===== config.mk =====
export PLATFORM = ihp-sg13g2
export DESIGN_NAME = sr_arbiter_flat
export DESIGN_NICKNAME = d
export VERILOG_FILES = /design/src/rtl/sr_arbiter_if.sv /design/src/rtl/sr_arbiter.sv /design/src/flat_wrapper.sv
export SDC_FILE = /design/constraint.sdc
export NUM_CORES = 1
export LEC_CHECK = 0
export ABC_AREA = 1
export BUFFER_PORTS_ARGS = -buffer_cell sg13g2_buf_2
export CAP_MARGIN = 20
export CORE_UTILIZATION = 49
export CTS_CLUSTER_DIAMETER = 80
export DETAILED_ROUTE_END_ITERATION = 8
export GPL_ROUTABILITY_DRIVEN = 0
export GPL_TIMING_DRIVEN = 1
export PLACE_DENSITY = 0.8
export SYNTH_ARGS = -nofsm -noshare
export SYNTH_HDL_FRONTEND = slang
export SYNTH_SLANG_ARGS = --single-unit

===== constraint.sdc =====
create_clock -name clk -period 2.15 [get_ports clk]
set_input_delay 0.1075 -clock clk [delete_from_list [all_inputs] [get_ports clk]]
set_output_delay 0.1075 -clock clk [all_outputs]
set_load 0.01 [all_outputs]

===== src/rtl/sr_arbiter_if.sv =====
// Write-port bundle between the two SR requesters, the arbiter and the
// special-register block.
interface sr_arbiter_if #(
  parameter int SEL_W  = 16,
  parameter int DATA_W = 16
);
  logic              core_req;
  logic [SEL_W-1:0]  core_sel;
  logic [DATA_W-1:0] core_data;
  logic              core_ack;
  logic              dbg_req;
  logic [SEL_W-1:0]  dbg_sel;
  logic [DATA_W-1:0] dbg_data;
  logic              dbg_ack;
  logic              sr_ie;
  logic [SEL_W-1:0]  sr_sel;
  logic [DATA_W-1:0] sr_in;
  logic              sr_err;
  logic              grant_dbg;

  modport master (
    output core_req, core_sel, core_data, dbg_req, dbg_sel, dbg_data,
    input  core_ack, dbg_ack, sr_ie, sr_sel, sr_in, sr_err, grant_dbg
  );

  modport slave (
    input  core_req, core_sel, core_data, dbg_req, dbg_sel, dbg_data,
    output core_ack, dbg_ack, sr_ie, sr_sel, sr_in, sr_err, grant_dbg
  );
endinterface


===== src/rtl/sr_arbiter.sv =====
// Arbitrates core and debug writes onto the special-register write port:
// IDLE -> WRITE (strobe) -> ACK, debug priority bounded by a starvation count.
module sr_arbiter #(
  parameter int SEL_W      = 16,
  parameter int DATA_W     = 16,
  parameter int STARVE_MAX = 4
) (
  input logic        clk,
  input logic        rst_n,
  sr_arbiter_if.slave bus
);
  localparam int CNT_W = $clog2(STARVE_MAX + 1);

  typedef enum logic [1:0] {IDLE, WRITE, ACK} state_t;

  state_t            state_q, state_d;
  logic [CNT_W-1:0]  starve_q, starve_d;
  logic              valid_q, valid_d;
  logic              grant_dbg_q, grant_dbg_d;
  logic              sr_ie_q, sr_ie_d;
  logic [SEL_W-1:0]  sr_sel_q, sr_sel_d;
  logic [DATA_W-1:0] sr_in_q, sr_in_d;
  logic              core_ack_q, core_ack_d;
  logic              dbg_ack_q, dbg_ack_d;
  logic              sr_err_q, sr_err_d;

  logic              pick_dbg;
  logic [SEL_W-1:0]  win_sel;
  logic [DATA_W-1:0] win_data;

  function automatic logic is_onehot(input logic [SEL_W-1:0] s);
    return (s != '0) && ((s & (s - SEL_W'(1))) == '0);
  endfunction

  function automatic logic [CNT_W-1:0] sat_inc(input logic [CNT_W-1:0] c);
    return (c == CNT_W'(STARVE_MAX)) ? c : c + CNT_W'(1);
  endfunction

  always_comb begin
    state_d     = state_q;
    starve_d    = starve_q;
    valid_d     = valid_q;
    grant_dbg_d = 1'b0;
    sr_ie_d     = 1'b0;
    sr_sel_d    = '0;
    sr_in_d     = '0;
    core_ack_d  = 1'b0;
    dbg_ack_d   = 1'b0;
    sr_err_d    = 1'b0;

    // Debug wins ties unless the core has waited through STARVE_MAX debug grants.
    pick_dbg = bus.dbg_req && !(bus.core_req && (starve_q == CNT_W'(STARVE_MAX)));
    win_sel  = pick_dbg ? bus.dbg_sel  : bus.core_sel;
    win_data = pick_dbg ? bus.dbg_data : bus.core_data;

    unique case (state_q)
      IDLE: begin
        if (bus.core_req || bus.dbg_req) begin
          valid_d     = is_onehot(win_sel);
          grant_dbg_d = pick_dbg;
          sr_ie_d     = valid_d;
          sr_sel_d    = valid_d ? win_sel  : '0;
          sr_in_d     = valid_d ? win_data : '0;
          if (!pick_dbg)         starve_d = '0;
          else if (bus.core_req) starve_d = sat_inc(starve_q);
          state_d     = WRITE;
        end
      end
      WRITE: begin
        grant_dbg_d = grant_dbg_q;
        core_ack_d  = !grant_dbg_q;
        dbg_ack_d   = grant_dbg_q;
        sr_err_d    = !valid_q;
        state_d     = ACK;
      end
      ACK: begin
        state_d = IDLE;
      end
      default: begin
        state_d = IDLE;
      end
    endcase
  end

  always_ff @(posedge clk or negedge rst_n) begin
    if (!rst_n) begin
      state_q     <= IDLE;
      starve_q    <= '0;
      valid_q     <= 1'b0;
      grant_dbg_q <= 1'b0;
      sr_ie_q     <= 1'b0;
      sr_sel_q    <= '0;
      sr_in_q     <= '0;
      core_ack_q  <= 1'b0;
      dbg_ack_q   <= 1'b0;
      sr_err_q    <= 1'b0;
    end else begin
      state_q     <= state_d;
      starve_q    <= starve_d;
      valid_q     <= valid_d;
      grant_dbg_q <= grant_dbg_d;
      sr_ie_q     <= sr_ie_d;
      sr_sel_q    <= sr_sel_d;
      sr_in_q     <= sr_in_d;
      core_ack_q  <= core_ack_d;
      dbg_ack_q   <= dbg_ack_d;
      sr_err_q    <= sr_err_d;
    end
  end

  assign bus.sr_ie     = sr_ie_q;
  assign bus.sr_sel    = sr_sel_q;
  assign bus.sr_in     = sr_in_q;
  assign bus.core_ack  = core_ack_q;
  assign bus.dbg_ack   = dbg_ack_q;
  assign bus.sr_err    = sr_err_q;
  assign bus.grant_dbg = grant_dbg_q;
endmodule


===== src/flat_wrapper.sv =====
// flat-port wrapper written by rule: the top's interface ports become plain ports
module sr_arbiter_flat 
#(
  parameter int SEL_W      = 16,
  parameter int DATA_W     = 16,
  parameter int STARVE_MAX = 4
)
  (clk, rst_n, bus_core_req, bus_core_sel, bus_core_data, bus_dbg_req, bus_dbg_sel, bus_dbg_data, bus_core_ack, bus_dbg_ack, bus_sr_ie, bus_sr_sel, bus_sr_in, bus_sr_err, bus_grant_dbg);
  sr_arbiter_if #(.SEL_W(SEL_W), .DATA_W(DATA_W)) bus_i ();
  input logic clk;
  input logic rst_n;
  input wire logic [$bits(bus_i.core_req)-1:0] bus_core_req;
  input wire logic [$bits(bus_i.core_sel)-1:0] bus_core_sel;
  input wire logic [$bits(bus_i.core_data)-1:0] bus_core_data;
  input wire logic [$bits(bus_i.dbg_req)-1:0] bus_dbg_req;
  input wire logic [$bits(bus_i.dbg_sel)-1:0] bus_dbg_sel;
  input wire logic [$bits(bus_i.dbg_data)-1:0] bus_dbg_data;
  output wire logic [$bits(bus_i.core_ack)-1:0] bus_core_ack;
  output wire logic [$bits(bus_i.dbg_ack)-1:0] bus_dbg_ack;
  output wire logic [$bits(bus_i.sr_ie)-1:0] bus_sr_ie;
  output wire logic [$bits(bus_i.sr_sel)-1:0] bus_sr_sel;
  output wire logic [$bits(bus_i.sr_in)-1:0] bus_sr_in;
  output wire logic [$bits(bus_i.sr_err)-1:0] bus_sr_err;
  output wire logic [$bits(bus_i.grant_dbg)-1:0] bus_grant_dbg;
  assign bus_i.core_req = bus_core_req;
  assign bus_i.core_sel = bus_core_sel;
  assign bus_i.core_data = bus_core_data;
  assign bus_i.dbg_req = bus_dbg_req;
  assign bus_i.dbg_sel = bus_dbg_sel;
  assign bus_i.dbg_data = bus_dbg_data;
  assign bus_core_ack = bus_i.core_ack;
  assign bus_dbg_ack = bus_i.dbg_ack;
  assign bus_sr_ie = bus_i.sr_ie;
  assign bus_sr_sel = bus_i.sr_sel;
  assign bus_sr_in = bus_i.sr_in;
  assign bus_sr_err = bus_i.sr_err;
  assign bus_grant_dbg = bus_i.grant_dbg;
  sr_arbiter #(.SEL_W(SEL_W), .DATA_W(DATA_W), .STARVE_MAX(STARVE_MAX)) u_core (.clk(clk), .rst_n(rst_n), .bus(bus_i));
endmodule

==> flow_results.org, run 1 <==
** Run status
- Status :: finished, final reports clean

** Synthesis
- The largest total area in the synthesized netlist belongs to sg13g2_dfrbpq_1.
- The synthesized netlist devotes between 30% and 40% of its cell area to simple gates.
- Of the post-synthesis cell area, the dominant cell type holds about half.
- In this run, synthesis produced a sequential element count of 43.
- Largest family of logic cells by synthesized area :: simple AND/OR/NAND/NOR gates
- Among all flip-flop cells after synthesis, the most frequent one is sg13g2_dfrbpq_1.
- Area share of xor/xnor cells in the synthesized design :: less than 1%
- In the post-synthesis netlist, the biggest area contributors are sg13g2_dfrbpq_1 48%, sg13g2_nor3_2 11%, sg13g2_nand2_1 6.5%.
- The netlist uses 24 different library cells.
- Yosys warnings :: 1
- Sequential area share after synthesis :: 48.4%
- Gate count after technology mapping :: about 270
- Synthesis produced a netlist with a net count of around 340.
- Post-Synthesis Cell Area :: approximately 0.0044 sq mm
- Complex-gate fraction of the synthesized area :: 6.84%
- Measured against the total synthesized area, the mux share comes to 0%.
- Post-synthesis area per instance :: between 15 and 20 sq um

** Floorplan
- The core region is around 0.0085 sq mm.
- Y dimension of the die :: approximately 130 microns
- TAP cells :: 0
- Total Die Area :: between 0.015 and 0.02 sq mm
- From left edge to right edge, the die measures 129 microns.
- After floorplanning, the core was divided into 24 placement rows.
- For this configuration, the core starts out at a cell density of about 51%.
- Number of primary I/O pins :: 105

** STA
- In the finished design, the share of the clock period the worst path needs comes to around 90%.
- After routing, the total negative slack on setup checks comes to 0 ns.
- Post-layout minimum cycle time :: between 1.5 and 2 ns
- Final slew viol count :: 0
- Slew Limit Headroom :: between 80 and 90%
- At the pin with the least slew margin, the transition time is between 0.2 and 0.3 ns.
- The final count of hold timing violations came to 0.
- Timing would allow up to 0.502 GHz.
- Max-fanout violation count :: 0
- On the final layout, the worst clock skew is around 0.0037 ns.
- Setup violations remaining at the end of the flow were counted as 0.

** Layout
- Number of diodes :: 0
- Fill cell total of the finished layout :: about 410
- Area overhead of the layout relative to synthesis :: 32.5%
- Share of post-route cells with drive strength above 1 :: 45.0%
- The finished cells cover ~0.0058 sq mm.
- Top library cells by usage in the layout, fill and taps aside :: 115 x sg13g2_buf_2, 40 x sg13g2_dfrbpq_1, 36 x sg13g2_nand2_1
- Number of cells in the finished layout apart from fillers :: approximately 420
- Leaving out fill and tap cells, the most frequent cell in the layout is sg13g2_buf_2.
- The final layout contains around 490 nets.

** Setup path
- Number of stages on the worst setup path :: 18
- For the worst flop-to-flop path, the logic depth is 18.
- Along the worst path, the maximum fanout reaches 7.
- Cell repeated most along the worst path :: sg13g2_nand2_2
- Critical-path cell with the highest stage delay :: sg13g2_dfrbpq_2
- On the worst path, the slowest cell contributes a delay of around 0.21 ns.
- On the critical path the largest part of the delay comes from simple AND/OR/NAND/NOR gates.
- Cell-by-cell trace of the critical path :: inv_4 > nand2_2 > nand2_2 > nand2_2 > nand2b_2 > nand2_2 > nand2_2 > nor3_2 > nand4_1 > buf_2 > nand2_1 > nor2b_1 > nand3_1 > nor2b_1 > nand3_1 > buf_4 > buf_1 > nor3_1
- Worst setup EP type :: flip-flop
- For the worst setup path, the data arrival time is around 2.1 ns.
- STA classifies the critical path startpoint as a flip-flop.
- The critical path contains buffers and inverters numbering 4 combined.
- For the worst setup path, the data required time is between 2 and 2.5 ns.
- The critical path is of the reg2reg type.

** Clock network
- Clock latency on the worst-skew pair, taken at its later pin, is approximately 0.23 ns.
- Number of CTS-inserted buffers :: 9
- Clock root buffer :: sg13g2_buf_4
- Number of sinks handled by clock tree synthesis :: 43
- CTS tree :: built
- CTS built an H-tree with a depth of 3.
- Clock edge transition at the registers on the reported setup and hold paths :: about 0.040 ns
- In this run the deepest clock path goes through 2 buffers.
- In this run, post-CTS hold repair placed 0 buffers.

** Detailed routing
- The routed design has ~9600 microns of wire.
- Summing over every cut layer, the via total after detailed routing is 2,276.
- Residual DRC count :: 0
- In this run the remaining antenna-violating nets after routing total 0.
- Dividing the detail-routed via count by the number of cells gives 5.39.
- The first TritonRoute pass finished after 4 iterations.
- After the first detailed-routing iteration, the DRC count stood at about 150.
- Per-cell routed wire length :: 22.7 microns

** Placed design
- Placed cell count :: 390
- During placement, the flow inserted port buffers numbering roughly 100.
- Instance area after placement :: between 0.005 and 0.006 sq mm
- After legalization and detailed placement, the total HPWL measured approximately 7900 microns.

** Power and ir drop
- Peak supply drop :: 2630 uV
- Dividing total power by cell area gives a power density of 353 mW/mm^2.
- Power Total :: between 0.002 and 0.0025 W
- For this design the static power due to leakage is between 200 and 250 nW.

** Global route
- Vias in the first global route :: around 2,200
- The first global-routing pass estimated 13,900 microns of wire.
- For this run, the total global-route usage over all layers was measured as 7.63%.
- The total overflow left after global routing is 0.
- Entering global routing, the biggest net connects 9 pins.
- Antenna violations before repair :: 0

** Worst hold path
- The worst hold path passes through 3 cells.
- Worst hold path type :: in2reg

** Run
- Max-cap violations in this run came to 0.
## cell families (layout without fill, tap and decap cells)
family          count (synthesis)  count (layout)
xor+xnor                        2               2
flops                          43              43
buf+inv                        35             189
compound gates                 32              32
simple gates                  156             156
## through the flow
| stage | hold WS (ns) | utilization [%] | setup WS (ns) |
|---|---|---|---|
| floorplan | 0.205 | - | 0.388 |
| global placement | 0.256 | 63.1 | 0.159 |
| detailed placement | 0.254 | 63.1 | 0.0000770 |
| CTS | 0.0935 | 65.0 | 0.0261 |
| global route | 0.0857 | 67.9 | -0.0204 |
| finish | 0.0983 | 67.9 | 0.159 |
## flip-flops by register name (all words and copies together), names as in the netlist
register and flops:
u_core.valid_q 1, u_core.bus.grant_dbg 1, u_core.bus.sr_in 16, u_core.bus.sr_ie 1, u_core.bus.sr_sel 16, u_core.bus.core_ack 1
u_core.starve_q 3, u_core.bus.sr_err 1, u_core.bus.dbg_ack 1, u_core.state_q 2
## worst reg2reg max path: cells and delay by family, from the launching register on
family / cells / stage delay [ns]
buf+inv: 4 / 0.36
simple gates: 14 / 1.29
flops: 1 / 0.21
## final cells by class
cell class | instances | area (sq um) | share of cell area [%]
Timing Repair Buffer | 153 | 1430 | 24.8
Inverter | 22 | 131 | 2.27
Multi-Input combinational cell | 190 | 1930 | 33.5
Clock buffer | 9 | 131 | 2.27
Clock inverter | 5 | 27.2 | 0.472
Sequential cell | 43 | 2110 | 36.6
## routing by layer
metal | track usage, % | wire, microns
Metal5 | 0 | 0
Metal4 | 0 | 256
Metal2 | 20.4 | 5270
Metal3 | 11.2 | 4030
## cell usage after synthesis (all sizes together) (2+ instances only)
library cell  instances
dfrbpq               43
nand2b               30
nor2                 15
inv                  22
o21ai                28
a21oi                 2
nand2                49
a21o                  2
nand4                 2
buf                  13
nor3                 38
nor2b                 5
nand3                17
## report_power, final
| group | internal, W | switching (W) |
|---|---|---|
| combinational | 0.000200 | 0.000279 |
| sequential | 0.00119 | 0.0000301 |
| clock | 0.000161 | 0.000174 |
## repair_timing
action                     CTS  global route
setup endpoints to repair   10            33
pin swaps                    1            10
gates resized for setup      0            30
setup buffers                1            17
hold endpoints to repair     0             0
## worst paths after layout
check | from | endpoint | slack (ns)
max in group asynchronous | rst_n | u_core.bus.sr_in[1] | 1.50
setup / recovery | u_core.starve_q[0] | u_core.bus.sr_sel[15] | 0.16
hold / removal | bus_dbg_data[0] | u_core.bus.sr_in[0] | 0.1
setup reg to reg | u_core.starve_q[0] | u_core.bus.sr_sel[15] | 0.16
min in group asynchronous | rst_n | u_core.starve_q[2] | 0.12
hold reg to reg | u_core.valid_q | u_core.bus.sr_err | 0.27
(Power assumes the default switching activity.)
==> run 2, diff against run 1 <==
==> constraint.sdc (replaced) <==
create_clock -name clk -period 2.2 [get_ports clk]
set_input_delay 0.11 -clock clk [delete_from_list [all_inputs] [get_ports clk]]
set_output_delay 0.11 -clock clk [all_outputs]
set_load 0.01 [all_outputs]
==> flow_results.org, run 2 (synthesized netlist as in run 1, its figures left out) <==
** STA
- Period utilisation layout :: 94.8% (+2.2 points)
- Final hold slack :: 0.110 ns (+0.0115 ns)
- Fmax :: 0.480 GHz (-4.5%)
- The final count of hold timing violations was 0 (unchanged).
- Slew Limit Headroom :: 90.0% (+0.85 points)
- The slew at the pin with the worst max-slew slack is 0.252 ns (-0.0214 ns).
- Post-layout minimum cycle time :: 2.09 ns (+0.0945 ns)
- Total setup violations reported at the end of the flow :: 0 (unchanged)
- Worst path setup slack after routing :: 0.115 ns (-0.0445 ns)
- Final slew viol count :: 0 (unchanged)
- Layout Skew :: 0.00246 ns (-0.00123 ns)
- The number of max-fanout violations in the final report is 0 (unchanged).

** Setup path
- STA classifies the critical path endpoint as a flip-flop.
- Maximum net fanout on the critical path :: 8 (+1)
- Worst path arrival time :: 2.18 ns (+0.10 ns)
- Data required time at the worst endpoint :: 2.30 ns (+0.06 ns)
- The critical path is of the reg2reg type.
- Nature of the critical path startpoint :: flip-flop

** Floorplan
- The total I/O pin count was 105 (unchanged).
- Number of placement rows :: 24 (unchanged)
- The tap cell count is 0 (unchanged).
- Die outline width :: 129 microns (unchanged)
- The die height was 129 microns (unchanged).
- The effective utilization at floorplan is 51.2% (unchanged).
- Total Die Area :: 0.0167 sq mm (unchanged)
- The area of the placeable core is 0.00849 sq mm (unchanged).

** Global route
- Antenna violations before repair :: 0 (unchanged)
- First-pass GRT wire length :: 13,700 microns (-0.99%)
- Vias in the first global route :: 2,180 (-0.59%)
- Total Routing Usage GR :: 7.58% (-0.050 points)
- The overall overflow remaining after global route is 0 (unchanged).
- The largest net degree at the start of global routing came to 9 (unchanged).

** Power and ir drop
- The share of total power consumed by net switching came to 23.4% (-0.37 points).
- The maximum vdd drop came to 2810 uV (+7.1%).
- Power density over the cells :: 351 mW/mm^2 (-0.60%)
- The cell-internal power is 0.00150 W (-2.9%).
- The relative contribution of combinational cells to total power is 22.9% (-0.6 points).
- Switching power :: 0.000460 W (-4.9%)
- Flop pwr share :: 60.7% (+0.7 points)
- The share of total power in the clock network is 16.4% (about the same).
- Leakage :: 214 nW (+1.8%)

** Layout
- The library cells used most frequently in the layout, excluding fill and tap cells, are 109 x sg13g2_buf_2, 41 x sg13g2_dfrbpq_1, 38 x sg13g2_nand2_1.
- The final cell area excluding filler cells is 0.00560 sq mm (-2.8%).
- Area overhead of the layout relative to synthesis :: 28.8%
- Share of post-route cells with drive strength above 1 :: 41.9% (-3.1 points)
- The antenna diode instance count came to 0 (unchanged).
- The number of nets in the final layout was 478 (-1.8%).
- Most common cell after layout, fill and taps aside :: sg13g2_buf_2

** Run status
- The run finished with clean final reports.

** Placed design
- Quantity of I/O buffers inserted on ports :: 104 (unchanged)
- The cell area after placement was 0.00534 sq mm (-0.24%).
- Detailed placement HPWL :: 7830 microns (-0.40%)
- The worst setup slack before clock tree synthesis came to 0.0748 ns (+0.0747 ns).

** Clock network
- The buffer levels on the longest clock path was 2 (unchanged).
- The cell sitting at the root of the clock tree is a sg13g2_buf_4.
- The post-cts hold buffer count is 0 (unchanged).
- The insertion delay to the later sink of the worst-skew pair came to 0.22 ns (about the same).
- The clock net sink count came to 43 (unchanged).
- The total clock buffers created by CTS came to 9 (unchanged).
- The H-tree level count came to 3 (unchanged).
- The clock transition at the register clock pins on the worst setup and hold paths after CTS is 0.04 ns (about the same).
- CTS tree :: built

** Detailed routing
- Per-cell routed wire length :: 23.0 microns (+1.5%)
- The via count was 2,171 (-4.6%).
- Number of nets still failing antenna checks after routing :: 0 (unchanged)
- Number of vias per cell after detailed routing :: 5.26 (-2.5%)
- Highest metal layer with signal wires :: Metal4
- The detailed-routing iteration count for the pre-antenna-repair pass is 4 (unchanged).
- The DRC marker count from the first detailed-route iteration is 99 (-33%).
- Length of routed Metal4 wiring :: 294 microns (+15%)
- The detailed-routed wire length on Metal3 is 4070 microns (+0.89%).
- The total wirelength of the detailed-routed design was 9500 microns (-0.70%).
- Residual DRC count :: 0 (unchanged)
- Length of routed wiring on Metal2 :: 5130 microns (-2.7%)

** Run
- The max-capacitance violation count was 0 (unchanged).

** Worst hold path
- The worst hold path belongs to the class in2reg.
==> run 2: cell count changes in the layout (fill, tap and decap cells not counted), sizes merged <==
cell	change
buf	-9
==> run 2: critical path: stages, from the launching register on <==
cell	delay [ns]
sg13g2_dfrbpq_2	0.21
sg13g2_inv_4	0.03
sg13g2_nand2_2	0.04
sg13g2_nand2_2	0.08
sg13g2_nand2_2	0.09
sg13g2_nand2b_2	0.06
sg13g2_nand2_2	0.05
sg13g2_nand2_1	0.09
sg13g2_nor3_2	0.19
sg13g2_nand4_1	0.21
sg13g2_buf_2	0.14
sg13g2_nor2_1	0.06
sg13g2_nand2_1	0.06
sg13g2_nand2b_1	0.07
sg13g2_nand3_1	0.09
sg13g2_nor2b_1	0.07
sg13g2_nand3_1	0.13
sg13g2_buf_4	0.13
sg13g2_buf_1	0.11
sg13g2_nor3_2	0.07
==> run 2: timing repair <==
item | 4_1_cts | 5_1_grt
endpoints found under the setup margin | 0 | 33
hold endpoints to repair | 0 | 0
setup buffers | 0 | 11
resized for setup | 0 | 8
==> run 2: per-stage QoR <==
stage	total power, W	setup TNS [ns]	std cells	util [%]
detailed placement	0.00163	0	388	62.9
global placement	0.00162	0	388	62.9
finish	0.00196	0	413	66.0
CTS	0.00196	0	402	64.8
global route	0.00206	-0.427	413	66.0
floorplan	0.00149	0	268	-
==> run 2: layout make-up <==
type	instances	area, sq um
clock buffers	9	131
clock inverters	5	27.2
fillers	435	2890
inverters	22	129
multi-input cells	190	1900
flip-flops and latches	43	2110
repair buffers	144	1310
==> run 2: final timing paths <==
kind,startpoint,to,slack (ns),cells past startpoint
setup / recovery,u_core.starve_q[0],u_core.bus.sr_sel[12],0.11,19
hold / removal,bus_dbg_data[0],u_core.bus.sr_in[0],0.11,3
setup reg to reg,u_core.starve_q[0],u_core.bus.sr_sel[12],0.11,19
hold reg to reg,u_core.valid_q,u_core.bus.sr_err,0.27,1
max in group asynchronous,rst_n,u_core.bus.sr_in[4],1.44,4
min in group asynchronous,rst_n,u_core.state_q[0],0.12,1
==> run 2: power groups by stage <==
stage          Combinational [W]  Sequential (W)  Clock [W]
2_1_floorplan           0.000287         0.00120          0
3_3_place_gp            0.000418         0.00120          0
3_5_place_dp            0.000429         0.00120          0
4_1_cts                 0.000432         0.00119   0.000334
5_1_grt                 0.000504         0.00120   0.000365
6_report                0.000450         0.00119   0.000322
==> run 2: layer usage <==
layer | vias to the layer above | global-route usage, %
Metal1 | 1195 | -
Metal2 | 919 | 20.2
Metal3 | 57 | 11.2
Metal4 | 0 | 0
Metal5 | - | 0
==> run 3, diff against run 2 <==
--- a/config.mk
+++ b/config.mk
@@ -6,7 +6,7 @@
 export NUM_CORES = 1
 export LEC_CHECK = 0
 export ABC_AREA = 1
-export BUFFER_PORTS_ARGS = -buffer_cell sg13g2_buf_2
+export BUFFER_PORTS_ARGS = -buffer_cell sg13g2_buf_1
 export CAP_MARGIN = 20
 export CORE_UTILIZATION = 49
 export CTS_CLUSTER_DIAMETER = 80
==> constraint.sdc (replaced) <==
create_clock -name clk -period 2.55 [get_ports clk]
set_input_delay 0.1275 -clock clk [delete_from_list [all_inputs] [get_ports clk]]
set_output_delay 0.1275 -clock clk [all_outputs]
set_load 0.01 [all_outputs]
==> flow_results.org, run 3 (synthesized netlist as in run 1, its figures left out) <==
** Run status
- Status :: finished, final reports clean

** STA
- The maximum clock skew at final layout was 0.00543 ns (+0.00297 ns).
- Slew Limit Headroom :: 90.0% (about the same)
- Slew at the pin with the worst max-slew slack :: 0.250 ns (-0.00193 ns)
- The final count of pins violating max slew came to 0 (unchanged).
- The highest attainable clock frequency was 0.437 GHz (-9.0%).
- Max-fanout violation count :: 0 (unchanged)
- Setup repair after global routing left no endpoint under its margin.
- The summed negative setup slack over all endpoints was 0 ns (unchanged).
- The setup violation total in the final timing report was 0 (unchanged).
- Post-layout minimum cycle time :: 2.29 ns (+0.205 ns)
- Period utilisation layout :: 89.8% (-5.0 points)
- Final Hold Violating Endpoints :: 0 (unchanged)

** Placed design
- The number of I/O port buffers is 104 (unchanged).
- The half-perimeter wire length after detailed placement is 7560 microns (-3.5%).
- Instance area after placement :: 0.00509 sq mm (-4.7%)

** Floorplan
- The die outline area came to 0.0167 sq mm (unchanged).
- Number of placement rows :: 24 (unchanged)
- The tap cell count was 0 (unchanged).
- The total I/O pin count is 105 (unchanged).
- Die outline width :: 129 microns (unchanged)
- Starting utilization of the core area :: 51.2% (unchanged)
- Area of the core :: 0.00849 sq mm (unchanged)
- The die height was 129 microns (unchanged).

** Detailed routing
- The routed via count divided by cell count came to 5.28 (+0.46%).
- Number of nets still failing antenna checks after routing :: 0 (unchanged)
- First-pass DRT Iterations :: 4 (unchanged)
- The DRC marker count from the first detailed-route iteration came to 77 (-22%).
- The total wirelength of the detailed-routed design was 8870 microns (-6.6%).
- The DRC violations left came to 0 (unchanged).
- Detailed-route via count :: 2,123 (-2.2%)
- Per-cell routed wire length :: 22.1 microns (-4.1%)

** Clock network
- Clock tree synthesis selected as its root buffer the cell sg13g2_buf_4.
- The clock transition at the register clock pins on the worst setup and hold paths after CTS came to 0.05 ns (about the same).
- Number of CTS-inserted buffers :: 9 (unchanged)
- The post-cts hold buffer count is 0 (unchanged).
- H-tree depth :: 3 (unchanged)
- Number of sinks handled by clock tree synthesis :: 43 (unchanged)
- TritonCTS built the clock tree.
- The insertion delay to the later sink of the worst-skew pair came to 0.22 ns (about the same).
- The buffer levels on the longest clock path came to 2 (unchanged).

** Global route
- Metal3 GRT Util :: 10.9% (-0.22 points)
- The largest net degree at the start of global routing came to 9 (unchanged).
- Top Usage Layer GRT :: Metal2
- The Metal2 usage in global routing was 18.6% (-1.6 points).
- First-pass GRT wire length :: 13,400 microns (-2.2%)
- The Metal4 track demand over resource came to 0% (unchanged).
- Vias in the first global route :: 2,204 (+1.1%)
- Global route overflow :: 0 (unchanged)
- The overall routing resource usage was 7.17% (-0.41 points).
- Antenna violations before repair :: 0 (unchanged)

** Setup path
- The critical path data arrival time is 2.39 ns (+0.21 ns).
- STA classifies the critical path startpoint as a flip-flop.
- The maximum fanout count along the critical path came to 8 (unchanged).
- R2r startpoint :: u_core.starve_q[0]
- Destination of the worst register-to-register timing path :: u_core.bus.sr_in[10]
- STA classifies the critical path endpoint as a flip-flop.
- The number of cells on the worst reg-to-reg path was 16 (-3).
- Setup slack of the most critical reg-to-reg path :: 0.26 ns (+0.14 ns)
- The required time at the worst-slack endpoint was 2.65 ns (+0.35 ns).
- Category of the critical setup timing path :: reg2reg

** Power and ir drop
- Peak supply drop :: 4670 uV (+66%)
- Leakage :: 224 nW (+4.4%)
- The power per unit of standard cell area is 313 mW/mm^2 (-11%).

** Worst hold path
- The instance count along the most critical hold path was 3 (unchanged).
- Worst hold path type :: in2reg
- Start point of the worst hold path :: bus_dbg_data[14]
- Hold Path End :: u_core.bus.sr_in[14]

** Layout
- Net total in the final layout :: 467 (-2.3%)
- Final instance area :: 0.00527 sq mm (-5.9%)
- Area overhead of the layout relative to synthesis :: 21.2%
- The number of fillers in the final layout came to 464 (+6.7%).
- Leaving out fill and tap cells, the most frequent cell in the layout is sg13g2_buf_1.
- Number of diodes :: 0 (unchanged)
- The fraction of final layout cells sized beyond drive strength 1 came to 14.7% (-27 points).
- The top cell types in the final layout, fill and taps aside, are 129 x sg13g2_buf_1, 43 x sg13g2_dfrbpq_1, 39 x sg13g2_nand2_1.

** Run
- Max Cap Viol :: 0 (unchanged)
-- run 3: changes by cell type in the layout (fill, tap and decap cells not counted), sizes merged --
cell  change
buf      -11
-- run 3: layout make-up --
type | count | area [sq um] | area share (%)
sequential | 43 | 2110 | 40.0
multi-input combinational | 190 | 1890 | 35.9
timing repair buffer | 133 | 987 | 18.7
clock buffer | 9 | 131 | 2.48
inverter | 22 | 129 | 2.44
clock inverter | 5 | 27.2 | 0.516
-- run 3: per-layer routing --
layer   share of wire, %  routed length, microns
Metal2                55                    4880
Metal5                 0                       0
Metal4               1.3                     116
Metal3                44                    3870
-- run 3: power by group --
part	total [W]	switching, W	internal (W)
combinational	0.000341	0.000217	0.000124
sequential	0.00102	0.0000255	0.000999
clock	0.000284	0.000148	0.000135
-- run 3: timing repair --
action	CTS	global route
setup endpoints to repair	0	3
endpoints found under the hold margin	0	0
setup buffers	0	3
resized for setup	0	0
-- run 3: critical path: stages, from the launching register on --
cell and delay, ns:
sg13g2_dfrbpq_1 0.21, sg13g2_nor2_1 0.10, sg13g2_nand2_2 0.08, sg13g2_nand2_2 0.07, sg13g2_buf_1 0.14, sg13g2_buf_1 0.19
sg13g2_nand2b_1 0.09, sg13g2_o21ai_1 0.09, sg13g2_inv_1 0.10, sg13g2_nor3_2 0.14, sg13g2_nand3_1 0.15, sg13g2_nor3_2 0.15
sg13g2_nor2b_2 0.06, sg13g2_nor2_2 0.17, sg13g2_buf_8 0.14, sg13g2_buf_1 0.21, sg13g2_nor3_2 0.08
-- run 3: worst max path at each step --
stage                             from              endpoint  slack (ns)  depth (start not counted)
floorplan           u_core.starve_q[0]  u_core.bus.sr_sel[4]        0.79                         14
global placement          bus_core_req  u_core.bus.sr_sel[4]        0.40                         16
detailed placement  u_core.starve_q[0]  u_core.bus.sr_in[10]        0.23                         14
CTS                 u_core.starve_q[0]  u_core.bus.sr_in[10]        0.22                         14
global route        u_core.starve_q[0]  u_core.bus.sr_in[10]        0.04                         16
finish              u_core.starve_q[0]  u_core.bus.sr_in[10]        0.26                         16
-- run 3: through the flow --
stage	total power [W]	utilization (%)	hold WS, ns	std cells	setup WS, ns
global route	0.00173	62.1	0.125	402	0.0373
floorplan	0.00129	-	0.225	268	0.788
finish	0.00165	62.1	0.137	402	0.259
global placement	0.00136	60.0	0.251	385	0.398
CTS	0.00166	61.8	0.133	399	0.222
detailed placement	0.00138	60.0	0.260	385	0.228
